$ cat src/rtl/nn_pkg.sv
// nn_pkg: shared definitions for the fixed-point dense-layer pipeline.
//   DATA_W   - width of activations, weights, biases and results
//   FRAC_DEF - default number of fractional bits of the shared Q format
//   state_e  - layer sequencer states
//   sat8     - clamp a signed value to the signed 8-bit range
//   w_off    - bit offset of weight row j, column i in a packed weight ROM
package nn_pkg;

    localparam int unsigned DATA_W   = 8;
    localparam int unsigned FRAC_DEF = 4;

    typedef enum logic [1:0] {
        IDLE,
        RUN,
        FIN,
        DONE
    } state_e;

    function automatic logic signed [DATA_W-1:0] sat8(input logic signed [31:0] v);
        if (v > 32'sd127) begin
            return 8'h7f;
        end else if (v < -32'sd128) begin
            return 8'h80;
        end
        return v[DATA_W-1:0];
    endfunction

    function automatic int unsigned w_off(input int unsigned j, input int unsigned i,
                                          input int unsigned n_in);
        return (j * n_in + i) * DATA_W;
    endfunction

endpackage

$ cat src/rtl/nn_dense_layer_if.sv
// nn_dense_layer_if: handshake, activation read port and result bus of one layer.
//   req        - start/hold request from upstream
//   in_data    - activation read data, valid the cycle after its address is presented
//   in_rd_trig - read strobe, high whenever in_addr carries a valid read address
//   in_addr    - activation index being read
//   ack_layer  - results valid (level)
//   out_vec    - packed signed results, neuron j at [j*8 +: 8]
// Modports: master = upstream/memory side, slave = layer side.
interface nn_dense_layer_if
    import nn_pkg::*;
#(
    parameter int unsigned N_IN  = 2,
    parameter int unsigned N_OUT = 2
);
    localparam int unsigned AW = (N_IN > 1) ? $clog2(N_IN) : 1;

    logic                       req;
    logic signed [DATA_W-1:0]   in_data;
    logic                       in_rd_trig;
    logic [AW-1:0]              in_addr;
    logic                       ack_layer;
    logic [N_OUT*DATA_W-1:0]    out_vec;

    modport master (
        output req,
        output in_data,
        input  in_rd_trig,
        input  in_addr,
        input  ack_layer,
        input  out_vec
    );

    modport slave (
        input  req,
        input  in_data,
        output in_rd_trig,
        output in_addr,
        output ack_layer,
        output out_vec
    );

endinterface

$ cat src/rtl/nn_mac_unit.sv
// nn_mac_unit: signed 8x8 multiply-accumulate with a combinational post-stage.
//   clk, rst  - clock and asynchronous active-high reset
//   clr_i     - zero the accumulator (wins over en_i)
//   en_i      - accumulate data_i * weight_i
//   data_i    - signed activation
//   weight_i  - signed weight for the current MAC
//   bias_i    - signed bias of the current neuron
//   res_o     - (acc + bias<<FRAC) >>> FRAC, optional ReLU, saturated to 8 bits
module nn_mac_unit
    import nn_pkg::*;
#(
    parameter int unsigned FRAC  = FRAC_DEF,
    parameter int unsigned ACC_W = 18,
    parameter int unsigned ACT   = 1
) (
    input  logic                     clk,
    input  logic                     rst,
    input  logic                     clr_i,
    input  logic                     en_i,
    input  logic signed [DATA_W-1:0] data_i,
    input  logic signed [DATA_W-1:0] weight_i,
    input  logic signed [DATA_W-1:0] bias_i,
    output logic signed [DATA_W-1:0] res_o
);

    logic signed [ACC_W-1:0] acc_q, acc_d;
    logic signed [15:0]      prod;
    logic signed [ACC_W:0]   bias_ext;
    logic signed [ACC_W:0]   sum;
    logic signed [ACC_W:0]   shifted;
    logic signed [31:0]      v;

    always_comb begin
        prod  = $signed({{8{data_i[7]}}, data_i}) * $signed({{8{weight_i[7]}}, weight_i});
        acc_d = acc_q;
        if (clr_i) begin
            acc_d = '0;
        end else if (en_i) begin
            acc_d = acc_q + {{(ACC_W-16){prod[15]}}, prod};
        end
    end

    always_ff @(posedge clk or posedge rst) begin
        if (rst) begin
            acc_q <= '0;
        end else begin
            acc_q <= acc_d;
        end
    end

    // One extra bit of headroom so the bias add cannot wrap a near-full accumulator.
    always_comb begin
        bias_ext = {{(ACC_W+1-DATA_W){bias_i[DATA_W-1]}}, bias_i};
        sum      = {acc_q[ACC_W-1], acc_q} + (bias_ext <<< FRAC);
        shifted  = sum >>> FRAC;  // arithmetic: rounds toward minus infinity
        v        = {{(31-ACC_W){shifted[ACC_W]}}, shifted};
        if (ACT == 1 && shifted[ACC_W]) begin
            v = '0;
        end
        res_o = sat8(v);
    end

endmodule

$ cat src/rtl/nn_dense_layer.sv
// nn_dense_layer: fixed-point fully-connected layer, one neuron at a time.
//   clk, rst - clock and asynchronous active-high reset
//   bus_io   - slave side of nn_dense_layer_if (req, activation read port, results)
// Each neuron takes N_IN+2 cycles: N_IN reads pipelined with N_IN MACs, then one
// FIN cycle that post-processes the accumulator into its shadow slot. Results are
// copied to out_vec only when the last neuron completes, so an abort never
// disturbs previously published results.
module nn_dense_layer
    import nn_pkg::*;
#(
    parameter int unsigned N_IN  = 2,
    parameter int unsigned N_OUT = 2,
    parameter int unsigned FRAC  = FRAC_DEF,
    parameter int unsigned ACC_W = 18,
    parameter int unsigned ACT   = 1,
    parameter logic [N_OUT*N_IN*DATA_W-1:0] W_INIT = '0,
    parameter logic [N_OUT*DATA_W-1:0]      B_INIT = '0
) (
    input  logic                clk,
    input  logic                rst,
    nn_dense_layer_if.slave     bus_io
);

    localparam int unsigned AW = (N_IN > 1) ? $clog2(N_IN) : 1;
    localparam int unsigned JW = (N_OUT > 1) ? $clog2(N_OUT) : 1;
    localparam int unsigned IW = $clog2(N_IN + 1);

    state_e                  state_q, state_d;
    logic [JW-1:0]           j_q, j_d;
    logic [IW-1:0]           i_q, i_d;          // reads issued for this neuron
    logic                    trig_q, trig_d;
    logic [AW-1:0]           addr_q, addr_d;
    logic                    rd_prev_q, rd_prev_d;  // in_data this cycle is a read result
    logic [AW-1:0]           idx_prev_q, idx_prev_d;
    logic                    ack_q, ack_d;
    logic [N_OUT*DATA_W-1:0] out_q, out_d;
    logic [N_OUT*DATA_W-1:0] shadow_q, shadow_d;

    logic                     mac_clr, mac_en;
    logic signed [DATA_W-1:0] w_sel, b_sel, res;

    assign w_sel = W_INIT[w_off(32'(j_q), 32'(idx_prev_q), N_IN) +: DATA_W];
    assign b_sel = B_INIT[32'(j_q) * DATA_W +: DATA_W];

    nn_mac_unit #(
        .FRAC  (FRAC),
        .ACC_W (ACC_W),
        .ACT   (ACT)
    ) u_mac (
        .clk      (clk),
        .rst      (rst),
        .clr_i    (mac_clr),
        .en_i     (mac_en),
        .data_i   (bus_io.in_data),
        .weight_i (w_sel),
        .bias_i   (b_sel),
        .res_o    (res)
    );

    always_comb begin
        state_d    = state_q;
        j_d        = j_q;
        i_d        = i_q;
        trig_d     = 1'b0;
        addr_d     = addr_q;
        rd_prev_d  = 1'b0;
        idx_prev_d = idx_prev_q;
        ack_d      = ack_q;
        out_d      = out_q;
        shadow_d   = shadow_q;
        mac_clr    = 1'b0;
        mac_en     = 1'b0;

        unique case (state_q)
            IDLE: begin
                // Read index 0 goes out on the entry edge so RUN starts issuing at once.
                if (bus_io.req && !ack_q) begin
                    state_d = RUN;
                    j_d     = '0;
                    mac_clr = 1'b1;
                    trig_d  = 1'b1;
                    addr_d  = '0;
                    i_d     = IW'(1);
                end
            end
            RUN: begin
                if (!bus_io.req) begin
                    state_d = IDLE;
                    mac_clr = 1'b1;
                end else begin
                    if (i_q < IW'(N_IN)) begin
                        trig_d = 1'b1;
                        addr_d = AW'(i_q);
                        i_d    = i_q + IW'(1);
                    end
                    if (trig_q) begin
                        rd_prev_d  = 1'b1;
                        idx_prev_d = addr_q;
                    end
                    if (rd_prev_q) begin
                        mac_en = 1'b1;
                        if (idx_prev_q == AW'(N_IN - 1)) begin
                            state_d = FIN;
                        end
                    end
                end
            end
            FIN: begin
                if (!bus_io.req) begin
                    state_d = IDLE;
                    mac_clr = 1'b1;
                end else begin
                    shadow_d[32'(j_q) * DATA_W +: DATA_W] = res;
                    mac_clr = 1'b1;
                    if (j_q == JW'(N_OUT - 1)) begin
                        state_d = DONE;
                        ack_d   = 1'b1;
                        out_d   = shadow_d;
                    end else begin
                        state_d = RUN;
                        j_d     = j_q + JW'(1);
                        trig_d  = 1'b1;
                        addr_d  = '0;
                        i_d     = IW'(1);
                    end
                end
            end
            DONE: begin
                if (!bus_io.req) begin
                    state_d = IDLE;
                    ack_d   = 1'b0;
                end
            end
            default: state_d = IDLE;
        endcase
    end

    always_ff @(posedge clk or posedge rst) begin
        if (rst) begin
            state_q    <= IDLE;
            j_q        <= '0;
            i_q        <= '0;
            trig_q     <= 1'b0;
            addr_q     <= '0;
            rd_prev_q  <= 1'b0;
            idx_prev_q <= '0;
            ack_q      <= 1'b0;
            out_q      <= '0;
            shadow_q   <= '0;
        end else begin
            state_q    <= state_d;
            j_q        <= j_d;
            i_q        <= i_d;
            trig_q     <= trig_d;
            addr_q     <= addr_d;
            rd_prev_q  <= rd_prev_d;
            idx_prev_q <= idx_prev_d;
            ack_q      <= ack_d;
            out_q      <= out_d;
            shadow_q   <= shadow_d;
        end
    end

    assign bus_io.in_rd_trig = trig_q;
    assign bus_io.in_addr    = addr_q;
    assign bus_io.ack_layer  = ack_q;
    assign bus_io.out_vec    = out_q;

endmodule
$ cat src/flat_wrapper.sv
// flat-port wrapper written by rule: the top's interface ports become plain ports
module nn_dense_layer_flat import nn_pkg::*;
#(
    parameter int unsigned N_IN  = 2,
    parameter int unsigned N_OUT = 2,
    parameter int unsigned FRAC  = FRAC_DEF,
    parameter int unsigned ACC_W = 18,
    parameter int unsigned ACT   = 1,
    parameter logic [N_OUT*N_IN*DATA_W-1:0] W_INIT = '0,
    parameter logic [N_OUT*DATA_W-1:0]      B_INIT = '0
)
  (clk, rst, bus_io_req, bus_io_in_data, bus_io_in_rd_trig, bus_io_in_addr, bus_io_ack_layer, bus_io_out_vec);
  nn_dense_layer_if #(.N_IN(N_IN), .N_OUT(N_OUT)) bus_io_i ();
  input  logic clk;
  input  logic rst;
  input wire logic [$bits(bus_io_i.req)-1:0] bus_io_req;
  input wire logic [$bits(bus_io_i.in_data)-1:0] bus_io_in_data;
  output wire logic [$bits(bus_io_i.in_rd_trig)-1:0] bus_io_in_rd_trig;
  output wire logic [$bits(bus_io_i.in_addr)-1:0] bus_io_in_addr;
  output wire logic [$bits(bus_io_i.ack_layer)-1:0] bus_io_ack_layer;
  output wire logic [$bits(bus_io_i.out_vec)-1:0] bus_io_out_vec;
  assign bus_io_i.req = bus_io_req;
  assign bus_io_i.in_data = bus_io_in_data;
  assign bus_io_in_rd_trig = bus_io_i.in_rd_trig;
  assign bus_io_in_addr = bus_io_i.in_addr;
  assign bus_io_ack_layer = bus_io_i.ack_layer;
  assign bus_io_out_vec = bus_io_i.out_vec;
  nn_dense_layer #(.N_IN(N_IN), .N_OUT(N_OUT), .FRAC(FRAC), .ACC_W(ACC_W), .ACT(ACT), .W_INIT(W_INIT), .B_INIT(B_INIT)) u_core (.clk(clk), .rst(rst), .bus_io(bus_io_i));
endmodule
$ cat config.mk
export PLATFORM = asap7
export DESIGN_NAME = nn_dense_layer_flat
export DESIGN_NICKNAME = d
export VERILOG_FILES = /design/src/rtl/nn_pkg.sv /design/src/rtl/nn_dense_layer_if.sv /design/src/rtl/nn_mac_unit.sv /design/src/rtl/nn_dense_layer.sv /design/src/flat_wrapper.sv
export SDC_FILE = /design/constraint.sdc
export NUM_CORES = 1
export LEC_CHECK = 0
export ABC_CLOCK_PERIOD_IN_PS = 270
export BUFFER_PORTS_ARGS = -buffer_cell BUFx2_ASAP7_75t_R
export CAP_MARGIN = 15
export CORE_UTILIZATION = 60
export CORNER = BC
export CTS_CLUSTER_SIZE = 20
export DETAILED_ROUTE_END_ITERATION = 10
export PLACE_DENSITY_LB_ADDON = 0.1
export SYNTH_ARGS = -nofsm -noshare
export SYNTH_HDL_FRONTEND = slang
export SYNTH_HIERARCHICAL = 1
export SYNTH_MINIMUM_KEEP_SIZE = 0
export SYNTH_SLANG_ARGS = --single-unit
$ cat constraint.sdc
# times in ps, capacitances in fF
create_clock -name clk -period 270 [get_ports clk]
set_input_delay 13.5 -clock clk [delete_from_list [all_inputs] [get_ports clk]]
set_output_delay 13.5 -clock clk [all_outputs]
set_load 1 [all_outputs]
======== Word level (Yosys, flattened, before mapping) ========
Index checks and enable logic that the tools add are counted.
cells by class
  shift-type cells ........................ 4
  mux-type cells .......................... 49
  add/subtract/negate cells ............... 6
  divide/modulo/power cells ............... 0
  multiply operators ...................... 1
  bitwise gates (word level) .............. 0
  equal/unequal tests ..................... 12
  order comparisons ....................... 3
  reduce and logical (&&, ||, !) cells .... 14
operators with widths
  cell                                                        count
  two-way mux 18 bit                                          2
  negation 4 -> 34 bit                                        1
  variable shift 8 x 34 -> 16 bit (first input constant)      1
  indexed part select 8 x 34 -> 16 bit                        1
  > comparator 32 x 8 -> 1 bit (second input constant)        1
  < comparator 32 x 8 -> 1 bit (second input constant)        1
  indexed part select 32 x 7 -> 8 bit (first input constant)  1
  two-way mux 1 bit                                           24
  two-way mux 8 bit                                           3
  two-way mux 2 bit                                           11
  adder 18 x 12 -> 19 bit                                     1
  adder 18 bit                                                1
  bitwise mux 16 bit                                          1
  multiplier 8 x 8 -> 16 bit                                  1
  indexed part select 16 x 5 -> 8 bit (first input constant)  1
  two-way mux 14 bit                                          1
  one-hot mux 1 bit (3 select lines)                          3
  AND reduction 3 bit                                         3
  inequality test 2 bit (second input constant)               4
  one-hot mux 2 bit (4 select lines)                          1
  AND reduction 4 bit                                         2
  inequality test 2 x 1 -> 1 bit (second input constant)      3
  inequality test 3 x 2 -> 1 bit (second input constant)      2
  one-hot mux 2 bit (3 select lines)                          1
  other kinds (14)                                            18
word-level totals
  memory bits (writable) .................. 0
  memories kept ........................... 0
  memory bits (read-only) ................. 0
  bits in latches ......................... 0
  register bits after elaboration ......... 60
  word-level logic and storage cells ...... 100

======== Logic depth before layout (Yosys ltp) ========
Gate-level depths: netlist of run 1.
  word-level depth ........................ 9
  gate-level depth with buffers ........... 24
  depth with buffers taken out ............ 22

======== By module ========
Netlist of run 1, hierarchy kept.
by module, submodules not included
  module          cells each  instances  area each (um2)
  nn_mac_unit     642         1          74.431
  nn_dense_layer  151         1          23.036

======== Worst setup path before layout of run 1 ========
Ideal clock, no wire load.
  path kind ............................... reg2reg
  from .................................... register u_core.u_mac.acc_q[11]
  to ...................................... register u_core.out_q[9] (netlist: u_core/bus_io.out_vec[9])
  data arrival time ....................... 210.8 ps
  period minus slack after synthesis ...... 217.0 ps
  data required time ...................... 263.8 ps
  path buffers ............................ 1
  setup time .............................. 6.2 ps
  slack ................................... 53.0 ps
  stages on the path, launching flop included .. 9
  cells stage by stage .................... DFFASRHQNx1 BUFx2 XNOR2x2 XNOR2x2 OR2x2 AO221x1 OA21x2 NAND2x1 OAI21x1
on the way
  longest elaborated chain between the ends .. 8
  elaborated cells on any way between the ends .. 10
  those cells by class .................... add/sub (1); order compare (2); shift (1); mux (6)
ends and longest elaborated chain
  element                                   line                   source
  from (decl)                               nn_mac_unit.sv:26      logic signed [ACC_W-1:0] acc_q, acc_d;
  from (signal assigned)                    nn_mac_unit.sv:45      acc_q <= '0;
  from (signal assigned)                    nn_mac_unit.sv:47      acc_q <= acc_d;
  adder 18 x 12 -> 19 bit (*)               nn_mac_unit.sv:54      sum = {acc_q[ACC_W-1], acc_q} + (bias_ext <<< FRAC);
  two-way mux 14 bit (*)                    nn_mac_unit.sv:57      if (ACT == 1 && shifted[ACC_W]) begin
  < comparator 32 x 8 -> 1 bit              nn_pkg.sv:22           end else if (v < -32'sd128) begin
  two-way mux 1 bit                         nn_pkg.sv:22
  two-way mux 1 bit                         nn_pkg.sv:20           if (v > 32'sd127) begin
  two-way mux 8 bit (*)                     nn_pkg.sv:25           return v[DATA_W-1:0];
  net u_core.res[1]                         nn_dense_layer.sv:40   logic signed [DATA_W-1:0] w_sel, b_sel, res;
  indexed part select 8 x 34 -> 16 bit (*)  nn_dense_layer.sv:113  shadow_d[32'(j_q) * DATA_W +: DATA_W] = res;
  bitwise mux 16 bit (*)                    nn_dense_layer.sv:113
  to (signal assigned)                      nn_dense_layer.sv:159  out_q <= out_d;
  to (decl)                                 nn_dense_layer.sv:36   logic [N_OUT*DATA_W-1:0] out_q, out_d;
The timed path passes the listed nets; every way through them passes the cells marked *.
A chain may end at the register's enable or synchronous reset.

======== Worst setup path after layout of run 1 ========
  from .................................... register u_core.u_mac.acc_q[17]
  to ...................................... register u_core.out_q[10] (netlist: u_core/bus_io.out_vec[10])
The elaborated chain is that of the path after synthesis.

==> results.tsv, run 1 <==
stage	metric	value	unit
critical_path	Reg-to-Reg End	u_core/bus_io.out_vec[10]	
floorplanning	std cell rows	46	
drt	vias	6522	
synthesis	register area share after synthesis	20.2	%
synthesis	Synth Cell Area	97.5	um2
global_routing	global-route wire length before repair	2.68	mm
critical_path	crit path DAT	267	ps
clock_network	H-tree levels	2	
drt	first drt pass iteration count	4	
sta	Slew @ Worst Pin	115	ps
drt	WL M2	585	um
sta	Slew HR	64.0	%
final_layout	share of layout cells above drive strength 1	33.0	%
drt	Iteration-0 DRC Markers	157	
final_layout	commonest non-fill, non-tap cell in the layout	INVx1	
synthesis	Syn Inst Count	793	
power_and_ir_drop	Max VDD drop	7750	uV
clock_network	Root Driver	BUFx4	
synthesis	warnings from Yosys	34	
sta	final hold vios	0	
clock_network	post-CTS sizing	0	
sta	Final min period	228	ps
drt	antenna-violating nets left	0	
sta	Max Fclk	4.39	GHz
floorplanning	boundary pin count	30	
drt	DRC	0	
power_and_ir_drop	LEAKAGE	0.0678	uW
sta	fin. max-slew vios	0	
clock_network	Bufs on Longest Clock Path	2	
critical_path	CP Class	register to register	
critical_path	R2R Setup Slk	42	ps
min_path	Hold Path Class	input port to async pin	
sta	final setup vio count	0	
drt	routed wl M3	831	um
final_layout	Diodes inserted	0	
final_layout	area grow syn2layout	5.43	%
placed_design	hpwl dp	1.28	mm
floorplanning	Core ar.	158	um2
synthesis	#FFs+latches synth	52	
clock_network	CTS tree	built	
floorplanning	die area	217	um2
clock_network	total CTS buffers	5	
floorplanning	die width	14.7	um
sta	Fin Hold WS	2.43	ps
clock_network	post-CTS setup repair buffer count	0	
critical_path	CP max FO	7	
synthesis	Main synth FF type	DFFASRHQNx1	
sta	Layout Skew	3.79	ps
floorplanning	chip height	14.7	um
sta	setup TNS	0	ps
power_and_ir_drop	Final Power	2360	uW
global_routing	vias in the first global route	6132	
final_layout	most frequent cells in the layout	136 x INVx1, 63 x AND2x2, 54 x FAx1, 52 x DFFASRHQNx1, 52 x TIEHIx1	
status	outcome	finished clean	
drt	routed wl M4	95	um
synthesis	syn_area_per_cell	0.123	um2
placed_design	port bufs	29	
power_and_ir_drop	pwr/cell area	22900	nW/um2
clock_network	Skew-Pair Late Insertion Delay	46	ps
critical_path	CP Launch Type	register	
synthesis	Async SR Flop Fraction	100	%
run	Max-Cap Viols	0	
final_layout	nets@finish	931	
synthesis	Synth cell types	51	
sta	Tcrit/Tclk final	84.4	%
critical_path	Crit. End Element	register	
drt	Avg WL per Cell	1.60	um
floorplanning	Starting Density	61.8	%
clock_network	clock net sink count	52	
critical_path	RR Startpoint	u_core/u_mac/acc_q[17]	
critical_path	Reg2Reg Depth	7	
critical_path	CP Data Required Time	309	ps
placed_design	gpl congestion	0.550	
sta	RSZ-0062 raised after global routing	false	
drt	vias per cell	6.80	
global_routing	Total Routing Usage GR	9.12	%
global_routing	GRT Residual Overflow	0	
clock_network	Worst-path clk slew	22	ps
drt	total wire length	1.53	mm
global_routing	largest net degree at the start of global routing	35	
-- how the worst max path moves through the flow --
| stage | start | end | cells past startpoint |
|---|---|---|---|
| after CTS | u_core/u_mac/acc_q[17] | u_core/bus_io.out_vec[10] | 7 |
| after global routing | u_core/u_mac/acc_q[17] | u_core/bus_io.out_vec[10] | 7 |
| final | u_core/u_mac/acc_q[17] | u_core/bus_io.out_vec[10] | 7 |
| after floorplan | u_core/u_mac/acc_q[11] | u_core/bus_io.out_vec[9] | 8 |
| after global placement | u_core/u_mac/acc_q[17] | u_core/bus_io.out_vec[9] | 7 |
| after detailed placement | u_core/u_mac/acc_q[17] | u_core/bus_io.out_vec[11] | 7 |
-- cell usage after synthesis, drive strengths merged, types with 8 or more instances --
library cell / count / area share (%)
INV: 139 / 6.4
AND2: 66 / 6.1
FA: 54 / 11
BUF: 52 / 5.0
DFFASRHQN: 52 / 20
NAND2: 49 / 4.5
XNOR2: 48 / 8.0
AO21: 44 / 4.0
OA21: 39 / 4.1
AND3: 29 / 2.6
MAJ: 27 / 3.6
OR3: 25 / 2.3
NOR2: 22 / 2.0
XOR2: 19 / 3.2
OAI21: 18 / 2.2
OA211: 16 / 1.9
AND4: 14 / 1.5
AOI21: 12 / 1.4
AO221: 10 / 1.5
OR2: 8 / 0.72
-- worst max-delay path, stage by stage, from the launching register on --
cell         delay (ps)
DFFASRHQNx1          45
INVx1                14
FAx1                 60
OR2x2                20
AO221x1              34
OA21x2               25
NAND2x1              12
OAI21x1              10
-- logic make-up (layout without fill, tap and decap cells) --
| family | Yosys count | after routing | share of synthesized area, % |
|---|---|---|---|
| xor gates and xnor gates | 67 | 67 | 11.1 |
| buffers and inverters | 191 | 186 | 11.4 |
| DFF | 52 | 52 | 20.2 |
| adders and majority gates | 81 | 81 | 14.9 |
| and+or+nand+nor | 231 | 231 | 22.2 |
| other | 4 | 83 | 0.180 |
| AOI/OAI and AO/OA | 167 | 167 | 19.9 |
-- area by class of cell --
type / count / area [um2]
clock buffer: 5 / 0.510
inverter: 139 / 6.23
sequential: 52 / 19.7
fill: 936 / 54.9
timing repair buffer: 39 / 3.00
clock inverter: 3 / 0.510
multi-input combinational: 546 / 66.5
tie: 83 / 3.63
tap: 92 / 2.68
-- flip-flops by register name, summed over array words and instances, names as in the netlist --
name	cells
u_core/state_q	2
u_core/u_mac/acc_q	18
u_core/j_q	1
u_core/i_q	2
u_core/bus_io.in_rd_trig	1
u_core/bus_io.ack_layer	1
u_core/rd_prev_q	1
u_core/bus_io.out_vec	16
u_core/bus_io.in_addr	1
u_core/idx_prev_q	1
u_core/shadow_q	8
-- where the power goes --
part / leakage (uW) / total, uW / switching, uW / internal [uW]
registers: 0.00588 / 281 / 29.0 / 252
logic: 0.0613 / 1910 / 992 / 922
clock network: 0.000621 / 161 / 107 / 54.2
-- per-layer routing --
layer  up-vias  GRT usage [%]  share of wire [%]
M7           -              0                  0
M6           0              0                  0
M5           0           1.58                1.3
M4          18           1.56                6.2
M3         257           19.9                 54
M2        3741           21.0                 38
M1        2506              -                  -
-- metrics by stage --
step	std cells	cell area, um2	util (%)	setup WS [ps]
4_1_cts	959	103	65.2	41.6
2_1_floorplan	872	101	-	53.0
3_5_place_dp	948	102	64.4	45.2
6_report	959	103	65.2	42.2
3_3_place_gp	948	102	64.4	48.7
5_1_grt	959	103	65.2	30.5
-- timing repair --
| action | 4_1_cts | 5_1_grt |
|---|---|---|
| hold buffers | 3 | 0 |
| hold endpoints to repair | 57 | 0 |
| setup endpoints to repair | 0 | 0 |
Power figures use the tool's default switching activity.
==> inputs of run 2 (changes only) <==
--- a/config.mk
+++ b/config.mk
@@ -5,10 +5,10 @@
 export SDC_FILE = /design/constraint.sdc
 export NUM_CORES = 1
 export LEC_CHECK = 0
-export ABC_CLOCK_PERIOD_IN_PS = 270
+export ABC_CLOCK_PERIOD_IN_PS = 200
 export BUFFER_PORTS_ARGS = -buffer_cell BUFx2_ASAP7_75t_R
 export CAP_MARGIN = 15
-export CORE_UTILIZATION = 60
+export CORE_UTILIZATION = 57
 export CORNER = BC
 export CTS_CLUSTER_SIZE = 20
 export DETAILED_ROUTE_END_ITERATION = 10
==> constraint.sdc (replaced) <==
# times in ps, capacitances in fF
create_clock -name clk -period 200 [get_ports clk]
set_input_delay 10 -clock clk [delete_from_list [all_inputs] [get_ports clk]]
set_output_delay 10 -clock clk [all_outputs]
set_load 1 [all_outputs]
==> run 2 against run 1 <==
Net effect:
- the run now ends with hold timing unresolved
- clock power is 50% higher
- flip-flop and latch count unchanged
- total power is 36% higher
- non-clock buffer count up 16
- setup slack got worse by 37 ps
- maximum frequency grew 17%
- via count decreased by 0.81%
- sequential share of layout area is 0.32 points lower
- global-route usage shrank 0.48 points
- first-iteration DRC count is 40% higher
- core utilization fell by 3.2 points
- cell count is 2.1% higher
- largest power group unchanged
==> results.tsv, run 2 (synthesized netlist as in run 1, its figures left out) <==
stage	metric	value	unit	change
status	outcome	finished, violations left		
status	violated checks	hold timing		
power_and_ir_drop	Max VDD drop	9160	uV	+18%
floorplanning	boundary pin count	30		unchanged
drt	first drt pass iteration count	4		unchanged
sta	Fin Hold WS	-0.935	ps	-3.37 ps
final_layout	end-of-flow core utilization	62.0	%	-3.2 points
placed_design	hpwl dp	1.29	mm	+1.1%
critical_path	RR Startpoint	u_core/state_q[1]		
sta	Layout Skew	3.54	ps	-0.252 ps
global_routing	global-route wire length before repair	2.73	mm	+1.8%
drt	total wire length	1.54	mm	+0.52%
floorplanning	die area	227	um2	+4.5%
clock_network	Skew-Pair Late Insertion Delay	46	ps	about the same
final_layout	fin cells	979		+2.1%
critical_path	CP Class	register to register		
run	Max-Cap Viols	0		unchanged
placed_design	dpl cells	967		+2.0%
global_routing	vias in the first global route	6318		+3.0%
final_layout	most frequent cells in the layout	135 x INVx1, 63 x AND2x2, 54 x FAx1, 52 x DFFASRHQNx1, 52 x TIEHIx1		
drt	routed wl M3	858	um	+3.2%
final_layout	commonest non-fill, non-tap cell in the layout	INVx1		
drt	Top Layer Used	M5		
clock_network	total CTS buffers	5		unchanged
sta	setup TNS	0	ps	unchanged
final_layout	Most flops, register	u_core/u_mac/acc_q		
drt	Iteration-0 DRC Markers	220		+40%
clock_network	Bufs on Longest Clock Path	2		unchanged
global_routing	largest net degree at the start of global routing	35		unchanged
clock_network	clock net sink count	52		unchanged
clock_network	Worst-path clk slew	23	ps	about the same
sta	Slew HR	63.4	%	-0.52 points
critical_path	Reg2Reg Depth	7		unchanged
global_routing	GRT Residual Overflow	0		unchanged
clock_network	CTS tree	built		
drt	Avg WL per Cell	1.57	um	-1.5%
final_layout	area grow syn2layout	7.23	%	
final_layout	Diodes inserted	0		unchanged
floorplanning	chip height	15.1	um	+2.2%
sta	RSZ-0062 raised after global routing	false		
critical_path	R2R Setup Slk	5	ps	-37 ps
floorplanning	Core ar.	169	um2	+7.0%
floorplanning	die width	15.1	um	+2.2%
power_and_ir_drop	Final Power	3210	uW	+36%
placed_design	port bufs	29		unchanged
final_layout	share of layout cells above drive strength 1	34.4	%	+1.4 points
sta	Max Fclk	5.13	GHz	+17%
clock_network	H-tree levels	2		unchanged
floorplanning	Starting Density	57.8	%	-4.1 points
sta	fin. max-slew vios	0		unchanged
sta	Final min period	195	ps	-33.0 ps
critical_path	CP max FO	11		+4
final_layout	Largest register FFs	18		unchanged
sta	final hold vios	1		+1
placed_design	gpl congestion	0.559		+1.6%
sta	Tcrit/Tclk final	97.4	%	+13 points
final_layout	nets@finish	947		+1.7%
min_path	Hold Path Class	input port to async pin		
critical_path	crit path DAT	226	ps	-41 ps
critical_path	Crit. End Element	register		
critical_path	CP Data Required Time	232	ps	-78 ps
critical_path	CP Launch Type	register		
power_and_ir_drop	LEAKAGE	0.0701	uW	+3.4%
clock_network	Root Driver	BUFx4		
drt	vias	6469		-0.81%
floorplanning	std cell rows	48		+4.3%
sta	final setup vio count	0		unchanged
drt	antenna-violating nets left	0		unchanged
power_and_ir_drop	pwr/cell area	30700	nW/um2	+34%
drt	vias per cell	6.61		-2.8%
drt	WL M2	574	um	-1.9%
drt	routed wl M4	83	um	-13%
global_routing	Total Routing Usage GR	8.65	%	-0.48 points
critical_path	Reg-to-Reg End	u_core/u_mac/acc_q[16]		
sta	Slew @ Worst Pin	117	ps	+1.65 ps
drt	DRC	0		unchanged
final_layout	filler instances	988		+5.6%
run 2: cell count changes in the layout (fill, tap and decap cells not counted):
cell	delta
BUFx3	+15
AO221x1	-1
AO221x2	+1
BUFx12	+1
BUFx6f	+1
INVx1	-1
INVx3	+1
INVx5	-1
run 2: worst max-delay path by stage:
stage	startpoint	endpoint	slack, ps	cells past startpoint
6_report	u_core/state_q[1]	u_core/u_mac/acc_q[16]	5	7
5_1_grt	u_core/state_q[1]	u_core/u_mac/acc_q[16]	1	7
2_1_floorplan	u_core/u_mac/acc_q[11]	u_core/bus_io.out_vec[8]	-3	8
3_3_place_gp	u_core/u_mac/acc_q[17]	u_core/bus_io.out_vec[8]	-11	7
4_1_cts	u_core/state_q[1]	u_core/u_mac/acc_q[16]	7	7
3_5_place_dp	u_core/u_mac/acc_q[17]	u_core/bus_io.out_vec[10]	-16	7
run 2: routing by layer:
| metal | vias up | track usage (%) |
|---|---|---|
| M7 | - | 0 |
| M6 | 0 | 0 |
| M5 | 0 | 1.67 |
| M4 | 19 | 1.29 |
| M3 | 237 | 19.5 |
| M2 | 3676 | 19.1 |
| M1 | 2537 | - |
run 2: cell type report:
class	instances	area (um2)	share of cell area, %
Timing Repair Buffer	55	4.46	4.27
Tap cell	96	2.80	2.68
Tie cell	83	3.63	3.47
Clock buffer	6	0.744	0.711
Clock inverter	2	0.408	0.391
Multi-Input combinational cell	546	66.5	63.6
Sequential cell	52	19.7	18.9
Inverter	139	6.25	5.98
run 2: what timing repair did:
item	CTS	global route
hold endpoints to repair	55	0
resized for setup	0	0
setup buffers	1	0
hold buffers	3	0
setup endpoints to repair	14	0
run 2: metrics by stage:
stage / setup WS (ps) / hold slack [ps] / cell area (um2)
finish: 5.25 / -0.935 / 105
global route: 1.08 / 0.691 / 105
CTS: 6.92 / 0.363 / 105
detailed placement: -15.7 / 28.0 / 103
global placement: -10.7 / 28.1 / 103
floorplan: -3.01 / 12.9 / 101
run 2: critical path, cell delays in order, from the launching register on:
cell,delay (ps)
DFFASRHQNx1,55
INVx5,11
OR3x1,20
NOR2x1,16
BUFx3,25
AND3x1,16
NAND2x1,8
AND5x2,25
run 2: power by group:
| group | internal [uW] | switching [uW] | leakage, uW |
|---|---|---|---|
| Clock | 103 | 139 | 0.000768 |
| Sequential | 340 | 31.5 | 0.00588 |
| Combinational | 1250 | 1350 | 0.0635 |
